`src/rtl/spi_mem_master.sv`:
```
// SPI mode-0 master for byte-wide serial memories.
// Each request sends one frame on MOSI: an 8-bit command (0x02 write or
// 0x03 read), then ADDR_W address bits, then 8 data bits, all MSB first.
// A read shifts MISO in during the data byte. After each frame the block
// holds chip-select high for DIV cycles before it accepts the next request.
module spi_mem_master #(
  parameter int unsigned ADDR_W = 16,
  parameter int unsigned DIV    = 1
) (
  input  logic              clk,
  input  logic              rst_n,
  input  logic              req_valid,
  output logic              req_ready,
  input  logic              req_write,
  input  logic [ADDR_W-1:0] req_addr,
  input  logic [7:0]        req_wdata,
  output logic              rsp_valid,
  output logic [7:0]        rsp_rdata,
  output logic              busy,
  output logic              spi_cs_n,
  output logic              spi_sck,
  output logic              spi_mosi,
  input  logic              spi_miso
);

  localparam int unsigned FRAME_W = 16 + ADDR_W;
  localparam int unsigned BIT_W   = 6;
  localparam int unsigned DIV_W   = 8;

  localparam logic [BIT_W-1:0] LAST_BIT   = BIT_W'(FRAME_W - 1);
  localparam logic [BIT_W-1:0] ADDR_FIRST = BIT_W'(8);
  localparam logic [BIT_W-1:0] DATA_FIRST = BIT_W'(8 + ADDR_W);
  localparam logic [DIV_W-1:0] DIV_LAST   = DIV_W'(DIV - 1);

  localparam logic [7:0] CMD_WRITE = 8'h02;
  localparam logic [7:0] CMD_READ  = 8'h03;

  localparam logic [2:0] S_IDLE = 3'd0;
  localparam logic [2:0] S_CMD  = 3'd1;
  localparam logic [2:0] S_ADDR = 3'd2;
  localparam logic [2:0] S_DATA = 3'd3;
  localparam logic [2:0] S_GAP  = 3'd4;

  logic [2:0]         state_q,     state_d;
  logic [DIV_W-1:0]   div_q,       div_d;
  logic [BIT_W-1:0]   bit_q,       bit_d;
  logic [FRAME_W-1:0] shift_q,     shift_d;
  logic [7:0]         rx_q,        rx_d;
  logic               write_q,     write_d;
  logic               ready_q,     ready_d;
  logic               busy_q,      busy_d;
  logic               cs_n_q,      cs_n_d;
  logic               sck_q,       sck_d;
  logic               mosi_q,      mosi_d;
  logic               rsp_valid_q, rsp_valid_d;
  logic [7:0]         rdata_q,     rdata_d;

  logic [FRAME_W-1:0] load_frame;
  logic               phase_end;

  // Whole outgoing frame; a read sends zeros in the data byte.
  assign load_frame = {(req_write ? CMD_WRITE : CMD_READ), req_addr,
                       (req_write ? req_wdata : 8'h00)};
  assign phase_end  = (div_q == DIV_LAST);

  // State and output registers with synchronous reset.
  always_ff @(posedge clk) begin
    if (!rst_n) begin
      state_q     <= S_IDLE;
      div_q       <= '0;
      bit_q       <= '0;
      shift_q     <= '0;
      rx_q        <= 8'h00;
      write_q     <= 1'b0;
      ready_q     <= 1'b0;
      busy_q      <= 1'b0;
      cs_n_q      <= 1'b1;
      sck_q       <= 1'b0;
      mosi_q      <= 1'b0;
      rsp_valid_q <= 1'b0;
      rdata_q     <= 8'h00;
    end else begin
      state_q     <= state_d;
      div_q       <= div_d;
      bit_q       <= bit_d;
      shift_q     <= shift_d;
      rx_q        <= rx_d;
      write_q     <= write_d;
      ready_q     <= ready_d;
      busy_q      <= busy_d;
      cs_n_q      <= cs_n_d;
      sck_q       <= sck_d;
      mosi_q      <= mosi_d;
      rsp_valid_q <= rsp_valid_d;
      rdata_q     <= rdata_d;
    end
  end

  // Next state: half-bit timing, bit sequencing, MISO capture and response.
  always_comb begin
    state_d     = state_q;
    div_d       = div_q;
    bit_d       = bit_q;
    shift_d     = shift_q;
    rx_d        = rx_q;
    write_d     = write_q;
    ready_d     = ready_q;
    busy_d      = busy_q;
    cs_n_d      = cs_n_q;
    sck_d       = sck_q;
    mosi_d      = mosi_q;
    rsp_valid_d = 1'b0;
    rdata_d     = rdata_q;

    case (state_q)
      S_IDLE: begin
        ready_d = 1'b1;
        busy_d  = 1'b0;
        if (req_valid && ready_q) begin
          state_d = S_CMD;
          ready_d = 1'b0;
          busy_d  = 1'b1;
          cs_n_d  = 1'b0;
          sck_d   = 1'b0;
          div_d   = '0;
          bit_d   = '0;
          write_d = req_write;
          shift_d = load_frame;
          mosi_d  = load_frame[FRAME_W-1];
        end
      end
      S_CMD, S_ADDR, S_DATA: begin
        if (phase_end) begin
          div_d = '0;
          if (!sck_q) begin
            // Rising SCK: this is the cycle in which MISO is captured.
            sck_d = 1'b1;
            if (state_q == S_DATA) begin
              rx_d = {rx_q[6:0], spi_miso};
            end
          end else begin
            // Falling SCK: MOSI advances to the next bit.
            sck_d   = 1'b0;
            bit_d   = bit_q + BIT_W'(1);
            shift_d = {shift_q[FRAME_W-2:0], 1'b0};
            mosi_d  = shift_q[FRAME_W-2];
            if (bit_q == LAST_BIT) begin
              state_d     = S_GAP;
              cs_n_d      = 1'b1;
              mosi_d      = 1'b0;
              rsp_valid_d = 1'b1;
              if (!write_q) begin
                rdata_d = rx_q;
              end
            end else if (bit_d == ADDR_FIRST) begin
              state_d = S_ADDR;
            end else if (bit_d == DATA_FIRST) begin
              state_d = S_DATA;
            end
          end
        end else begin
          div_d = div_q + DIV_W'(1);
        end
      end
      S_GAP: begin
        if (phase_end) begin
          state_d = S_IDLE;
          div_d   = '0;
          busy_d  = 1'b0;
          ready_d = 1'b1;
        end else begin
          div_d = div_q + DIV_W'(1);
        end
      end
      default: begin
        state_d = S_IDLE;
      end
    endcase
  end

  assign req_ready = ready_q;
  assign rsp_valid = rsp_valid_q;
  assign rsp_rdata = rdata_q;
  assign busy      = busy_q;
  assign spi_cs_n  = cs_n_q;
  assign spi_sck   = sck_q;
  assign spi_mosi  = mosi_q;

endmodule

```
`config.mk`:
```
export PLATFORM = ihp-sg13g2
export DESIGN_NAME = spi_mem_master
export DESIGN_NICKNAME = d
export VERILOG_FILES = /design/src/rtl/spi_mem_master.sv
export SDC_FILE = /design/constraint.sdc
export NUM_CORES = 1
export LEC_CHECK = 0
export ABC_AREA = 1
export BUFFER_PORTS_ARGS = -buffer_cell sg13g2_buf_2
export CAP_MARGIN = 20
export CORE_UTILIZATION = 40
export DETAILED_ROUTE_END_ITERATION = 8
export PLACE_DENSITY = 0.71
export SETUP_SLACK_MARGIN = 0.02
export SLEW_MARGIN = 5
export SYNTH_ARGS = -nofsm -noshare
export SYNTH_HDL_FRONTEND = slang
export SYNTH_SLANG_ARGS = --single-unit
```
`constraint.sdc`:
```
create_clock -name clk -period 1.15 [get_ports clk]
set_input_delay 0.23 -clock clk [delete_from_list [all_inputs] [get_ports clk]]
set_output_delay 0.23 -clock clk [all_outputs]
set_load 0.01 [all_outputs]
```
Word-level counts from Yosys, hierarchy flattened. Cells that the tools add are included.

Add/sub/neg operators: 2. Equal/unequal tests: 13. Muxes and demuxes: 41. Bitwise operators: 2. Reductions and logical operators: 18.

Operator list (number): 2-to-1 mux 31 bit (3); one-hot mux 31 bit (2 select lines) (1); 2-to-1 mux 8 bit (3); 2-to-1 mux 3 bit (7); 2-to-1 mux 6 bit (3); 2-to-1 mux 1 bit (16); one-hot mux 8 bit (2 select lines) (1); AND reduction 5 bit (3); == test 6 x 5 -> 1 bit, second input constant (2); one-hot mux 6 bit (2 select lines) (1); AND reduction 4 bit (3); inequality test 2 bit, second input constant (5); one-hot mux 1 bit (2 select lines) (5); one-hot mux 3 bit (3 select lines) (1); adder 8 x 1 -> 8 bit, second input constant (1); zero test 8 bit (1); adder 6 x 1 -> 6 bit, second input constant (1); == test 3 x 2 -> 1 bit, second input constant (2); == test 6 x 4 -> 1 bit, second input constant (1); AND reduction 2 bit (3); nonzero test 2 bit (3); inequality test 4 bit, second input constant (1); OR reduction 4 bit (1); == test 3 x 1 -> 1 bit, second input constant (1); 6 further kinds (7).

Register bits after elaboration: 71. Bits of input ports: 29. Output and inout bits: 14.

Logic depth before layout (Yosys ltp). Gate-level depths: netlist of the first run.

Depth after elaboration: 8. Depth in mapped cells: 12. Gate-level depth less buffers: 11.

Worst setup path after synthesis of the first run. Ideal clock, no wire load.

Path type: reg2reg. Start point: register state_q[1]. End point: register shift_q[24]. Library setup time: 0.116 ns. Arrival time: 1.057 ns. Data required time: 1.034 ns. Setup slack: -0.023 ns. Stages on the path, launching flop included: 13. Buffers on the path: 1. Period minus slack after synthesis: 1.173 ns. Path through: dfrbpq_1 > nor2_2 > inv_2 > nor2_2 > inv_4 > nor2_2 > inv_2 > nand2_2 > nand2_2 > nor2_2 > buf_8 > nand2_2 > nand2_1.

Cells in the longest elaborated chain, start to end: 4. Elaborated cells on any way between the ends: 11. Those cells by class: 6 x eq/ne; 1 x mux; 4 x reduce/logical.

Ends and longest elaborated chain: from (decl) (RTL line 44) `logic [2:0] state_q, state_d;`; from (signal assigned) (RTL line 83) `state_q <= state_d;`; == test 3 x 2 -> 1 bit or == test 3 x 1 -> 1 bit (tied branches) (RTL line 115) `case (state_q)`; OR reduction 3 bit (RTL line 115); inequality test 2 bit (no line) or nonzero test 2 bit (tied branches); AND reduction 4 bit (no line); to (signal assigned) (RTL line 86) `shift_q <= shift_d;`; to (decl) (RTL line 47) `logic [FRAME_W-1:0] shift_q, shift_d;`.

Parallel ways exist; a longest one is shown, timed or not. A chain may end at the register's enable or synchronous reset.

Final worst setup path of the first run.
Start point: register state_q[0]. End point: register shift_q[30].

The elaborated chain is that of the path after synthesis.

==> results of run 1 <==
[what timing repair did]
item	CTS	global route
gates resized for setup	22	58
setup buffers	8	18
pin swaps	11	23
setup endpoints to repair	44	68
[worst max-delay path by stage]
stage	from	to	slack (ns)
3_5_place_dp	div_q[0]	rsp_rdata[5]	-0.04
3_3_place_gp	div_q[0]	rsp_rdata[5]	-0.02
2_1_floorplan	state_q[1]	shift_q[24]	-0.02
4_1_cts	state_q[1]	shift_q[26]	-0.003
5_1_grt	state_q[0]	shift_q[26]	-0.15
6_report	state_q[0]	shift_q[30]	-0.08
[logic make-up (layout without fill, tap and decap cells)]
group	after synthesis	in the layout	share of synthesized area, %
buffers and inverters	59	200	5.98
other	1	71	0.111
and+or+nand+nor	227	227	29.3
DFF	71	71	53.3
AOI/OAI and AO/OA	79	79	11.3
[critical path, cell delays in order, from the launching register on]
cell	delay [ns]
dfrbpq_2	0.20
nor2_2	0.05
buf_2	0.08
nor2_2	0.11
nand2_2	0.07
buf_2	0.09
nand2_2	0.05
buf_1	0.08
buf_2	0.07
nand2_2	0.06
buf_8	0.09
buf_1	0.07
o21ai_1	0.08
[cell usage in the layout, fill, tap and decap left out, drive strengths merged]
| cell | count |
|---|---|
| nor2b | 17 |
| nand4 | 4 |
| a22oi | 7 |
| inv | 50 |
| buf | 150 |
| nor3 | 12 |
| nor2 | 56 |
| nand3 | 15 |
| tiehi | 71 |
| and2 | 3 |
| o21ai | 24 |
| nand2b | 25 |
| and3 | 2 |
| a21oi | 48 |
| nand3b | 2 |
| nor4 | 2 |
| dfrbpq | 71 |
| nand2 | 89 |
[registers in the layout, summed over array words and instances (netlist names)]
| name | count |
|---|---|
| req_ready | 1 |
| shift_q | 31 |
| busy | 1 |
| rsp_valid | 1 |
| div_q | 8 |
| state_q | 3 |
| bit_q | 6 |
| rx_q | 8 |
| write_q | 1 |
| rsp_rdata | 8 |
| spi_cs_n | 1 |
| spi_sck | 1 |
| spi_mosi | 1 |
[synthesized netlist by cell type, drive strengths merged]
library cell,count
a21oi,48
a22oi,7
and2,3
and3,2
buf,18
dfrbpq,71
inv,41
nand2,89
nand2b,25
nand3,15
nand3b,2
nand4,4
nor2,56
nor2b,17
nor3,12
nor4,2
o21ai,24
tiehi,1
[metrics by stage]
step	setup slack [ns]	hold WS (ns)	instance area, um2	power (mW)	TNS [ns]
after floorplan	-0.0197	0.264	7070	5.47	-0.190
after global placement	-0.0202	0.275	7820	6.22	-0.0978
after detailed placement	-0.0413	0.279	7820	6.28	-0.229
after CTS	-0.00347	0.0449	8470	8.32	-0.00347
after global routing	-0.151	0.0281	8810	9.21	-5.31
final	-0.0783	0.0558	8810	8.74	-0.428
[cell type report]
| class | instances | area [um2] |
|---|---|---|
| Multi-Input combinational cell | 306 | 2820 |
| Sequential cell | 71 | 3490 |
| Tie cell | 71 | 515 |
| Timing Repair Buffer | 127 | 1260 |
| Inverter | 41 | 249 |
| Clock buffer | 23 | 435 |
| Fill cell | 920 | 7050 |
| Clock inverter | 9 | 49.0 |
[power groups by stage]
stage               sequential (mW)  clock [mW]  combinational [mW]
floorplan                      4.00           0                1.46
global placement               4.03           0                2.19
detailed placement             4.05           0                2.23
CTS                            4.01        1.88                2.42
global route                   4.04        2.01                3.16
finish                         4.01        1.84                2.89
[routing by layer]
| metal | track usage [%] | vias up |
|---|---|---|
| Metal3 | 9.45 | 70 |
| Metal2 | 17.4 | 1429 |
| Metal4 | 0 | 0 |
| Metal1 | - | 1804 |
| Metal5 | 0 | - |
==> PnR_summary.wiki, run 1 <==
{| class="wikitable"
! Metric !! Value
|-
| Status || finished, violations left
|-
| Failing checks || fanout limit, setup timing
|-
| Reported net switching power || 2.35 mW
|-
| Proportion of layout cells with a drive suffix above 1 || between 20% and 30%
|-
| Clock latency of the later-clocked register in the worst-skew pair || about 0.34 ns
|-
| Peak ir drop on the vdd network || roughly 10 mV
|-
| Max-fanout violation count || 1
|-
| TritonCTS clock tree || built
|-
| Metal4 wire len || about 360 um
|-
| Power density of the placed cells || 991 nW/um2
|-
| Layout Area Growth over Synthesis || 35.1%
|-
| IO buf count || 42
|-
| Highest routed metal layer || Metal4
|-
| Net count, final || between 600 and 700
|-
| Number of max-cap violations || 0
|-
| Worst-case reg-to-reg path depth || 12
|-
| Horizontal die dimension || 163 um
|-
| Rel. slew slack || slightly above 90%
|-
| Startpoint of the worst register-to-register path || state_q[0]
|-
| Pins over their slew limit || 0
|-
| Instance count after placement with tap cells included || just under 600
|-
| Startpoint kind of the worst setup timing path || flip-flop
|-
| Post-DRT Antenna Nets || 0
|-
| Root cell of the clock tree || buf_4
|-
| Worst hold path startpoint || spi_miso
|-
| Number of buffers created by CTS || 17
|-
| Cts-stage hold buffer count || 0
|-
| Worst min-delay path class || input pin to flip-flop
|-
| Setup repair after global routing missed its margin || yes
|-
| Depth of the CTS H-tree || 4
|-
| Top post-synthesis cells by area || dfrbpq_1, nand2_1, a21oi_1
|-
| Tcrit/Tclk final || 107%
|-
| Antenna Cells || 0
|-
| Share of the synthesized area in the top cell type || roughly 53%
|-
| Tap Count || 0
|-
| Max Clock Skew || 0.0112 ns
|-
| TritonRoute pass-1 iters || 4
|-
| Routed length per instance || about 19 um
|-
| Clock slew at reported path FFs || around 0.040 ns
|-
| Count of unique library cells instantiated by Yosys || 28
|-
| Core footprint || around 16000 um2
|-
| Worst-case register-to-register setup slack || -0.08 ns
|-
| Vias/cell || approximately 5.1
|-
| Synthesized area divided by synthesized cell count || ~15 um2
|-
| Total global routing track utilization || about 6.5%
|-
| # setup viols final || 27
|-
| Shortest clock period the worst path allows after layout || ~1.2 ns
|-
| Final worst-path setup slack || -0.0783 ns
|-
| Critical Path RT || about 1.4 ns
|-
| Starting density of the core || 41.1%
|-
| Leak || between 400 and 500 nW
|-
| Residual DRC count || 0
|-
| Gr ovfl total || 0
|-
| Via Count || approximately 3300
|-
| Sequential-to-total area share from yosys stat || around 53%
|-
| Detailed-routing wirelength on Metal2 || just over 7000 um
|-
| Placement row count || 33
|-
| Number of primary I/O pins || 43
|-
| Hpwl dp || ~9000 um
|-
| Hold Path Cell Cnt || 3
|-
| Number of storage elements in the synthesis netlist || around 70
|-
| F_max || 814 MHz
|-
| Endpoint of the worst hold-timing path || rx_q[0]
|-
| Initial DRC count || 221
|-
| Relative contribution of combinational cells to total power || approximately 33%
|-
| Maximum number of pins on one net before global-route repair || 17
|-
| Area of the mapped netlist || roughly 6500 um2
|-
| Metal3 Routed Length || roughly 4700 um
|-
| Slew at the pin closest to its max-slew limit || slightly below 0.2 ns
|-
| Floorplan die area || about 26000 um2
|-
| Die height || between 150 and 200 um
|-
| Initial antenna violation count || 0
|-
| Count of synthesis-stage warnings from yosys || 1
|-
| Worst-path fanout max || 7
|-
| Share of the core filled with cells in the final layout || 55.5%
|-
| Nature of the critical path endpoint || flip-flop
|-
| CTS max path bufs || 2
|-
| Clock sink count || 71
|-
| Yosys top cell by area || dfrbpq_1
|-
| Cell Int Power || about 6.4 mW
|-
| Number of global-route vias before repair || 3229
|-
| Arrival time at the worst endpoint || roughly 1.4 ns
|-
| Share of power burned in registers || between 40% and 50%
|-
| RePlAce Congestion || around 0.48
|-
| Finished Layout Cells || approximately 650
|-
| Overall routed net length || ~12000 um
|-
| Synthesized instance count || between 400 and 500
|-
| Switching Share || a little over a quarter
|-
| Worst reg2reg path endpoint || shift_q[30]
|-
| Number of failing hold endpoints at the final stage || 0
|-
| First-pass GRT wire length || around 20000 um
|-
| Clock Power Share || about a fifth
|-
| Start-to-end type of the worst setup path || flip-flop to flip-flop
|}
No activity file was read; power rests on OpenSTA's default activity.
==> run 2, diff against run 1 <==
ABC_AREA = not set   (was 1)
CORE_ASPECT_RATIO = 1.1   (was not set)
==> run 2 against run 1 <==
Net effect: the run still ends with fanout limit, setup timing unresolved; critical path type unchanged; sequential cell count stayed put; largest power group unchanged; sequential share of layout area down 3.3 points; via count rose by 4.1%; clock-buffer cell count decreased by 1; final cell count shrank 3.1%; critical path depth shrank 4; hold slack improved by 0.053 ns; first-iteration DRC count down 19%; cell area up 9.2%; clock skew is 0.0050 ns lower.
==> PnR_summary.wiki, run 2 <==
{| class="wikitable"
! Metric !! Value
|-
| List of most frequent post-synthesis cells || dfrbpq_1, nor2_1, a21oi_1
|-
| Commonest cells after routing, fill and taps aside || tiehi, buf_2, dfrbpq_1
|-
| Initial antenna violation count || 0
|-
| Root cell of the clock tree || buf_4
|-
| Gr ovfl total || 0
|-
| Yosys top cell by area || dfrbpq_1
|-
| Final worst-path setup slack || -0.181 ns
|-
| Clock sink count || a little over 70
|-
| Final TNS setup || -7.25 ns
|-
| Count of unique library cells instantiated by Yosys || 28
|-
| Proportion of layout cells with a drive suffix above 1 || between 30% and 40%
|-
| Share of the core filled with cells in the final layout || around 59%
|-
| Failing checks || fanout limit, setup timing
|-
| Max reg flops || 31
|-
| Maximum number of pins on one net before global-route repair || 17
|-
| List of cells traversed by the critical path || nor4_2 -> nand4_1 -> buf_2 -> a22oi_1 -> buf_8 -> buf_2 -> nor2_1 -> nor3_2
|-
| Net count, final || roughly 650
|-
| Critical path's largest stage delay || approximately 0.19 ns
|-
| Pins over their slew limit || 0
|-
| Start-to-end type of the worst setup path || flip-flop to flip-flop
|-
| Placed cell areas || 8230 um2
|-
| Synthesized instance count || 402
|-
| Worst reg2reg path endpoint || shift_q[20]
|-
| TritonCTS clock tree || built
|-
| Total global routing track utilization || 7.11%
|-
| Most used DFF post-synth || dfrbpq_1
|-
| First-pass GRT wire length || roughly 22000 um
|-
| Startpoint of the worst register-to-register path || div_q[3]
|-
| Setup repair after global routing missed its margin || yes
|-
| Via Count || between 3000 and 4000
|-
| Tcrit/Tclk final || 116%
|-
| Overall routed net length || 14000 um
|-
| Layout Area Growth over Synthesis || 45.3%
|-
| Number of inserted filler cells in the final layout || slightly below 900
|-
| Clock slew at reported path FFs || around 0.03 ns
|-
| Number of max-cap violations || 0
|-
| Initial DRC count || approximately 180
|-
| CTS max path bufs || 2
|-
| Residual DRC count || 0
|-
| Cts-stage hold buffer count || 0
|-
| Shortest clock period the worst path allows after layout || roughly 1.3 ns
|-
| TritonRoute pass-1 iters || 4
|-
| Power density of the placed cells || between 600 and 700 nW/um2
|-
| Rel. slew slack || around nine tenths
|-
| Peak ir drop on the vdd network || between 15 and 20 mV
|-
| Number of storage elements in the synthesis netlist || a little over 70
|-
| # setup viols final || between 50 and 60
|-
| Die height || 170 um
|-
| Depth of the CTS H-tree || 4
|-
| Sequential-to-total area share from yosys stat || a little over half
|-
| Number of primary I/O pins || 43
|-
| Horizontal die dimension || around 160 um
|-
| Number of buffers created by CTS || 17
|-
| Floorplan die area || 26800 um2
|-
| Critical Path RT || between 1 and 1.5 ns
|-
| Startpoint kind of the worst setup timing path || flip-flop
|-
| Worst-case hold slack || 0.109 ns
|-
| RePlAce Congestion || approximately 0.47
|-
| Area of the mapped netlist || 6620 um2
|-
| Worst min-delay path class || input pin to flip-flop
|-
| IO buf count || 42
|-
| Register name with the most flops || shift_q
|-
| Leading cell type in the layout, fill and taps excluded || tiehi
|-
| Worst-case reg-to-reg path depth || 8
|-
| Synthesized area divided by synthesized cell count || 16.5 um2
|-
| Most common cell in the synthesized netlist || dfrbpq_1
|-
| Core footprint || roughly 16000 um2
|-
| Placement row count || 35
|-
| Max Clock Skew || about 0.006 ns
|-
| CP most frequent cell || buf_2
|-
| Critical path startpoint || div_q[3]
|-
| Number of failing hold endpoints at the final stage || 0
|-
| Worst-case register-to-register setup slack || -0.18 ns
|-
| Worst-path fanout max || 6
|-
| Starting density of the core || 40.9%
|-
| Nature of the critical path endpoint || flip-flop
|-
| Hpwl dp || about 9800 um
|-
| Slew at the pin closest to its max-slew limit || roughly 0.25 ns
|-
| Critical path endpoint || shift_q[20]
|-
| Share of the synthesized area in the top cell type || about 53%
|-
| Leak || between 400 and 500 nW
|-
| Tap Count || 0
|-
| Crit path max-delay cell type || dfrbpq_2
|-
| Status || finished, violations left
|-
| Clock latency of the later-clocked register in the worst-skew pair || 0.33 ns
|-
| Top post-synthesis cells by area || dfrbpq_1, mux2_1, nor2_1
|-
| Max-fanout violation count || 1
|-
| Antenna Cells || 0
|-
| Routed length per instance || approximately 22 um
|-
| Count of synthesis-stage warnings from yosys || 1
|-
| Arrival time at the worst endpoint || roughly 1.5 ns
|-
| Design Area, Final || around 9600 um2
|-
| Post-DRT Antenna Nets || 0
|-
| Number of global-route vias before repair || 3529
|-
| F_max || 751 MHz
|-
| Vias/cell || 5.47
|}
## run 2: cell types whose count changed in the layout (fill, tap and decap cells not counted), sizes merged, moves of 14 or more
cell,change
mux2,+27
nor2b,-14
nand2,-51
inv,-36
buf,+25
nor3,+15
## run 2: area by class of cell
cell class | instances | area [um2] | share of cell area [%]
inverter | 5 | 29.0 | 0.302
multi-input combinational | 297 | 3320 | 34.5
sequential | 71 | 3490 | 36.3
timing repair buffer | 153 | 1790 | 18.6
tie | 71 | 515 | 5.35
clock buffer | 22 | 428 | 4.45
clock inverter | 9 | 49.0 | 0.509
## run 2: cell families (layout without fill, tap and decap cells)
| kind of cell | after synthesis | in the layout | share of synthesized area [%] |
|---|---|---|---|
| multiplexers | 27 | 27 | 7.40 |
| flip-flops | 71 | 71 | 52.5 |
| other | 1 | 71 | 0.110 |
| AO/OA/AOI/OAI | 82 | 82 | 11.7 |
| AND/OR/NAND/NOR | 188 | 188 | 24.4 |
| buffers and inverters | 33 | 189 | 3.84 |
## run 2: worst max-delay path: cells and delay by family, from the launching register on
| kind | cells | cell delay [ns] |
|---|---|---|
| buf+inv | 3 | 0.37 |
| flops | 1 | 0.19 |
| compound gates | 1 | 0.14 |
| simple gates | 4 | 0.49 |
## run 2: worst min path at each step
stage,from,endpoint,slack (ns),cells past startpoint
after floorplan,shift_q[7],shift_q[7],0.27,2
after global placement,shift_q[6],shift_q[6],0.29,2
after detailed placement,shift_q[25],shift_q[25],0.29,2
after CTS,req_wdata[5],shift_q[5],0.09,3
after global routing,req_wdata[5],shift_q[5],0.08,3
final,req_wdata[0],shift_q[0],0.11,3
## run 2: where the power goes
part | switching (mW) | internal (mW)
clock network | 0.731 | 1.12
logic | 0.362 | 0.374
registers | 0.0448 | 3.47
## run 2: stage by stage
stage / instances / power, mW / setup WS [ns]
finish: 628 / 6.11 / -0.181
detailed placement: 576 / 4.09 / -0.164
floorplan: 472 / 3.90 / -0.198
global route: 628 / 6.33 / -0.268
CTS: 616 / 6.06 / -0.135
global placement: 576 / 4.07 / -0.124
## run 2: per-layer routing
layer | vias to the layer above | global-route usage [%] | wire length, um | part of all wire (%)
Metal4 | 0 | 0.0167 | 624 | 4.5
Metal1 | 1823 | - | - | -
Metal5 | - | 0 | 0 | 0
Metal2 | 1516 | 18.5 | 7860 | 56
Metal3 | 98 | 10.7 | 5470 | 39
## run 2: timing repair
action | CTS | global route
resized for setup | 50 | 75
endpoints found under the setup margin | 66 | 69
setup buffers | 10 | 12
pin swaps | 52 | 30
==> run 3, diff against run 2 <==
SETUP_SLACK_MARGIN = 0.05   (was 0.02)
==> run 3 against run 2 <==
Net effect: the flow still finishes with violations (fanout limit, setup timing); core utilization shrank 1.2 points; global-route usage down 0.093 points; cell area decreased by 2.0%; fmax up 0.93%; register-to-register slack is essentially flat; power up 0.17%; die area unchanged; combinational power fell by 0.5%; sequential cell count did not move; critical path type unchanged; largest power group unchanged; highest routed layer is now Metal5.
==> PnR_summary.wiki, run 3 (synthesis gave the netlist of run 2 again) <==
{| class="wikitable"
! Metric !! Value
|-
| Final TNS setup || -6.25 ns
|-
| Max reg flops || 31
|-
| Via Count || roughly 3400
|-
| Peak ir drop on the vdd network || approximately 13 mV
|-
| Max Clock Skew || about 0.0084 ns
|-
| Depth of the CTS H-tree || 4
|-
| Hpwl dp || roughly 9500 um
|-
| Vias/cell || ~5.4
|-
| Switching Share || between 10% and 20%
|-
| Shortest clock period the worst path allows after layout || between 1 and 1.5 ns
|-
| TritonCTS clock tree || built
|-
| Power Total || between 6 and 7 mW
|-
| Gr ovfl total || 0
|-
| Pre-CTS setup slack || -0.165 ns
|-
| Number of global-route vias before repair || 3498
|-
| Layout Area Growth over Synthesis || 42.4%
|-
| Worst-path fanout max || 5
|-
| Status || finished, violations left
|-
| Number of failing hold endpoints at the final stage || 0
|-
| Nature of the critical path endpoint || flip-flop
|-
| Number of primary I/O pins || 43
|-
| Critical Path RT || ~1.4 ns
|-
| Finished Layout Cells || 619
|-
| IO buf count || 42
|-
| Worst min-delay path class || input pin to flip-flop
|-
| Setup repair after global routing missed its margin || yes
|-
| Startpoint kind of the worst setup timing path || flip-flop
|-
| Overall routed net length || around 13000 um
|-
| Metal3 Routed Length || 5420 um
|-
| Post-DRT Antenna Nets || 0
|-
| Clock latency of the later-clocked register in the worst-skew pair || around 0.34 ns
|-
| Horizontal die dimension || between 150 and 200 um
|-
| Initial antenna violation count || 0
|-
| Commonest cells after routing, fill and taps aside || tiehi, dfrbpq_1, buf_2
|-
| Antenna Cells || 0
|-
| First-pass GRT wire length || 21500 um
|-
| Register name with the most flops || shift_q
|-
| Cell Int Power || 4.97 mW
|-
| Initial DRC count || approximately 210
|-
| Placement row count || 35
|-
| Maximum number of pins on one net before global-route repair || 17
|-
| Relative contribution of combinational cells to total power || 12.0%
|-
| Number of max-cap violations || 0
|-
| Number of inserted filler cells in the final layout || around 860
|-
| Slew at the pin closest to its max-slew limit || 0.221 ns
|-
| Clock Power Share || roughly 31%
|-
| Reported net switching power || 1.15 mW
|-
| Proportion of layout cells with a drive suffix above 1 || approximately 32%
|-
| Net count, final || around 640
|-
| Starting density of the core || approximately two fifths
|-
| Number of buffers created by CTS || 17
|-
| Root cell of the clock tree || buf_4
|-
| Tcrit/Tclk final || 115%
|-
| Failing checks || fanout limit, setup timing
|-
| TritonRoute pass-1 iters || 4
|-
| Residual DRC count || 0
|-
| Total global routing track utilization || under 10%
|-
| Worst-case hold slack || about 0.084 ns
|-
| Routed length per instance || around 22 um
|-
| Tap Count || 0
|-
| Pins over their slew limit || 0
|-
| # setup viols final || 57
|-
| Share of power burned in registers || around 58%
|-
| Max-fanout violation count || 1
|-
| Instance count after placement with tap cells included || around 570
|-
| Core footprint || ~16000 um2
|-
| Die height || 170 um
|-
| CTS max path bufs || 2
|-
| Clock slew at reported path FFs || ~0.04 ns
|-
| Leading cell type in the layout, fill and taps excluded || tiehi
|-
| Power density of the placed cells || roughly 650 nW/um2
|-
| RePlAce Congestion || 0.475
|-
| Start-to-end type of the worst setup path || flip-flop to flip-flop
|-
| Arrival time at the worst endpoint || 1.52 ns
|-
| Floorplan die area || 26800 um2
|-
| Rel. slew slack || about nine tenths
|-
| Final worst-path setup slack || -0.169 ns
|-
| Detailed-routing wirelength on Metal2 || around 7500 um
|-
| Clock sink count || slightly above 70
|-
| Leak || roughly 500 nW
|-
| Metal4 wire len || approximately 480 um
|-
| F_max || 758 MHz
|}
==> run 3: changes by cell type in the layout (fill, tap and decap cells not counted), sizes merged <==
cell / change
buf: -9
==> run 3: timing repair <==
item	in CTS	in global routing
hold buffers	0	0
pin swaps	57	19
setup buffers	11	5
setup endpoints to repair	64	71
gates resized for setup	57	41
==> run 3: layout make-up <==
type                            count  area (um2)  share of cell area, %
Clock inverter                      9        49.0                  0.520
Multi-Input combinational cell    297        3270                   34.7
Inverter                            5        29.0                  0.308
Clock buffer                       23         435                   4.62
Sequential cell                    71        3490                   37.0
Timing Repair Buffer              143        1640                   17.4
Tie cell                           71         515                   5.46
==> run 3: worst paths after layout <==
| kind | cells after the start | slack (ns) | end | start |
|---|---|---|---|---|
| worst max register to register | 8 | -0.17 | shift_q[21] | div_q[3] |
| worst min register to register | 2 | 0.30 | rsp_rdata[1] | rsp_rdata[1] |
| worst max-delay path | 8 | -0.17 | shift_q[21] | div_q[3] |
| worst min-delay path | 3 | 0.08 | shift_q[0] | req_wdata[0] |
==> run 3: critical path, stage by stage, from the launching register on <==
cell	delay (ns)
dfrbpq_2	0.19
nor4_2	0.18
nand4_1	0.17
buf_2	0.14
a22oi_1	0.13
buf_4	0.17
buf_1	0.08
nor2_1	0.05
nor3_2	0.09
==> run 3: power groups by stage <==
stage               logic (mW)  clock network [mW]  registers [mW]
finish                   0.733                1.86            3.52
global route             0.795                2.02            3.52
CTS                      0.664                1.90            3.52
detailed placement       0.534                   0            3.55
global placement         0.521                   0            3.54
floorplan                0.365                   0            3.54
==> run 3: through the flow <==
stage,cell area [um2],util [%]
2_1_floorplan,7340,-
3_3_place_gp,8200,50.6
3_5_place_dp,8200,50.6
4_1_cts,9110,56.3
5_1_grt,9430,58.2
6_report,9430,58.2
==> run 3: layer usage <==
metal / up-vias / track usage [%] / share of wire (%)
Metal5: - / 0 / 0.18
Metal3: 77 / 10.9 / 40
Metal2: 1480 / 17.3 / 56
Metal1: 1806 / - / -
Metal4: 3 / 0.584 / 3.5
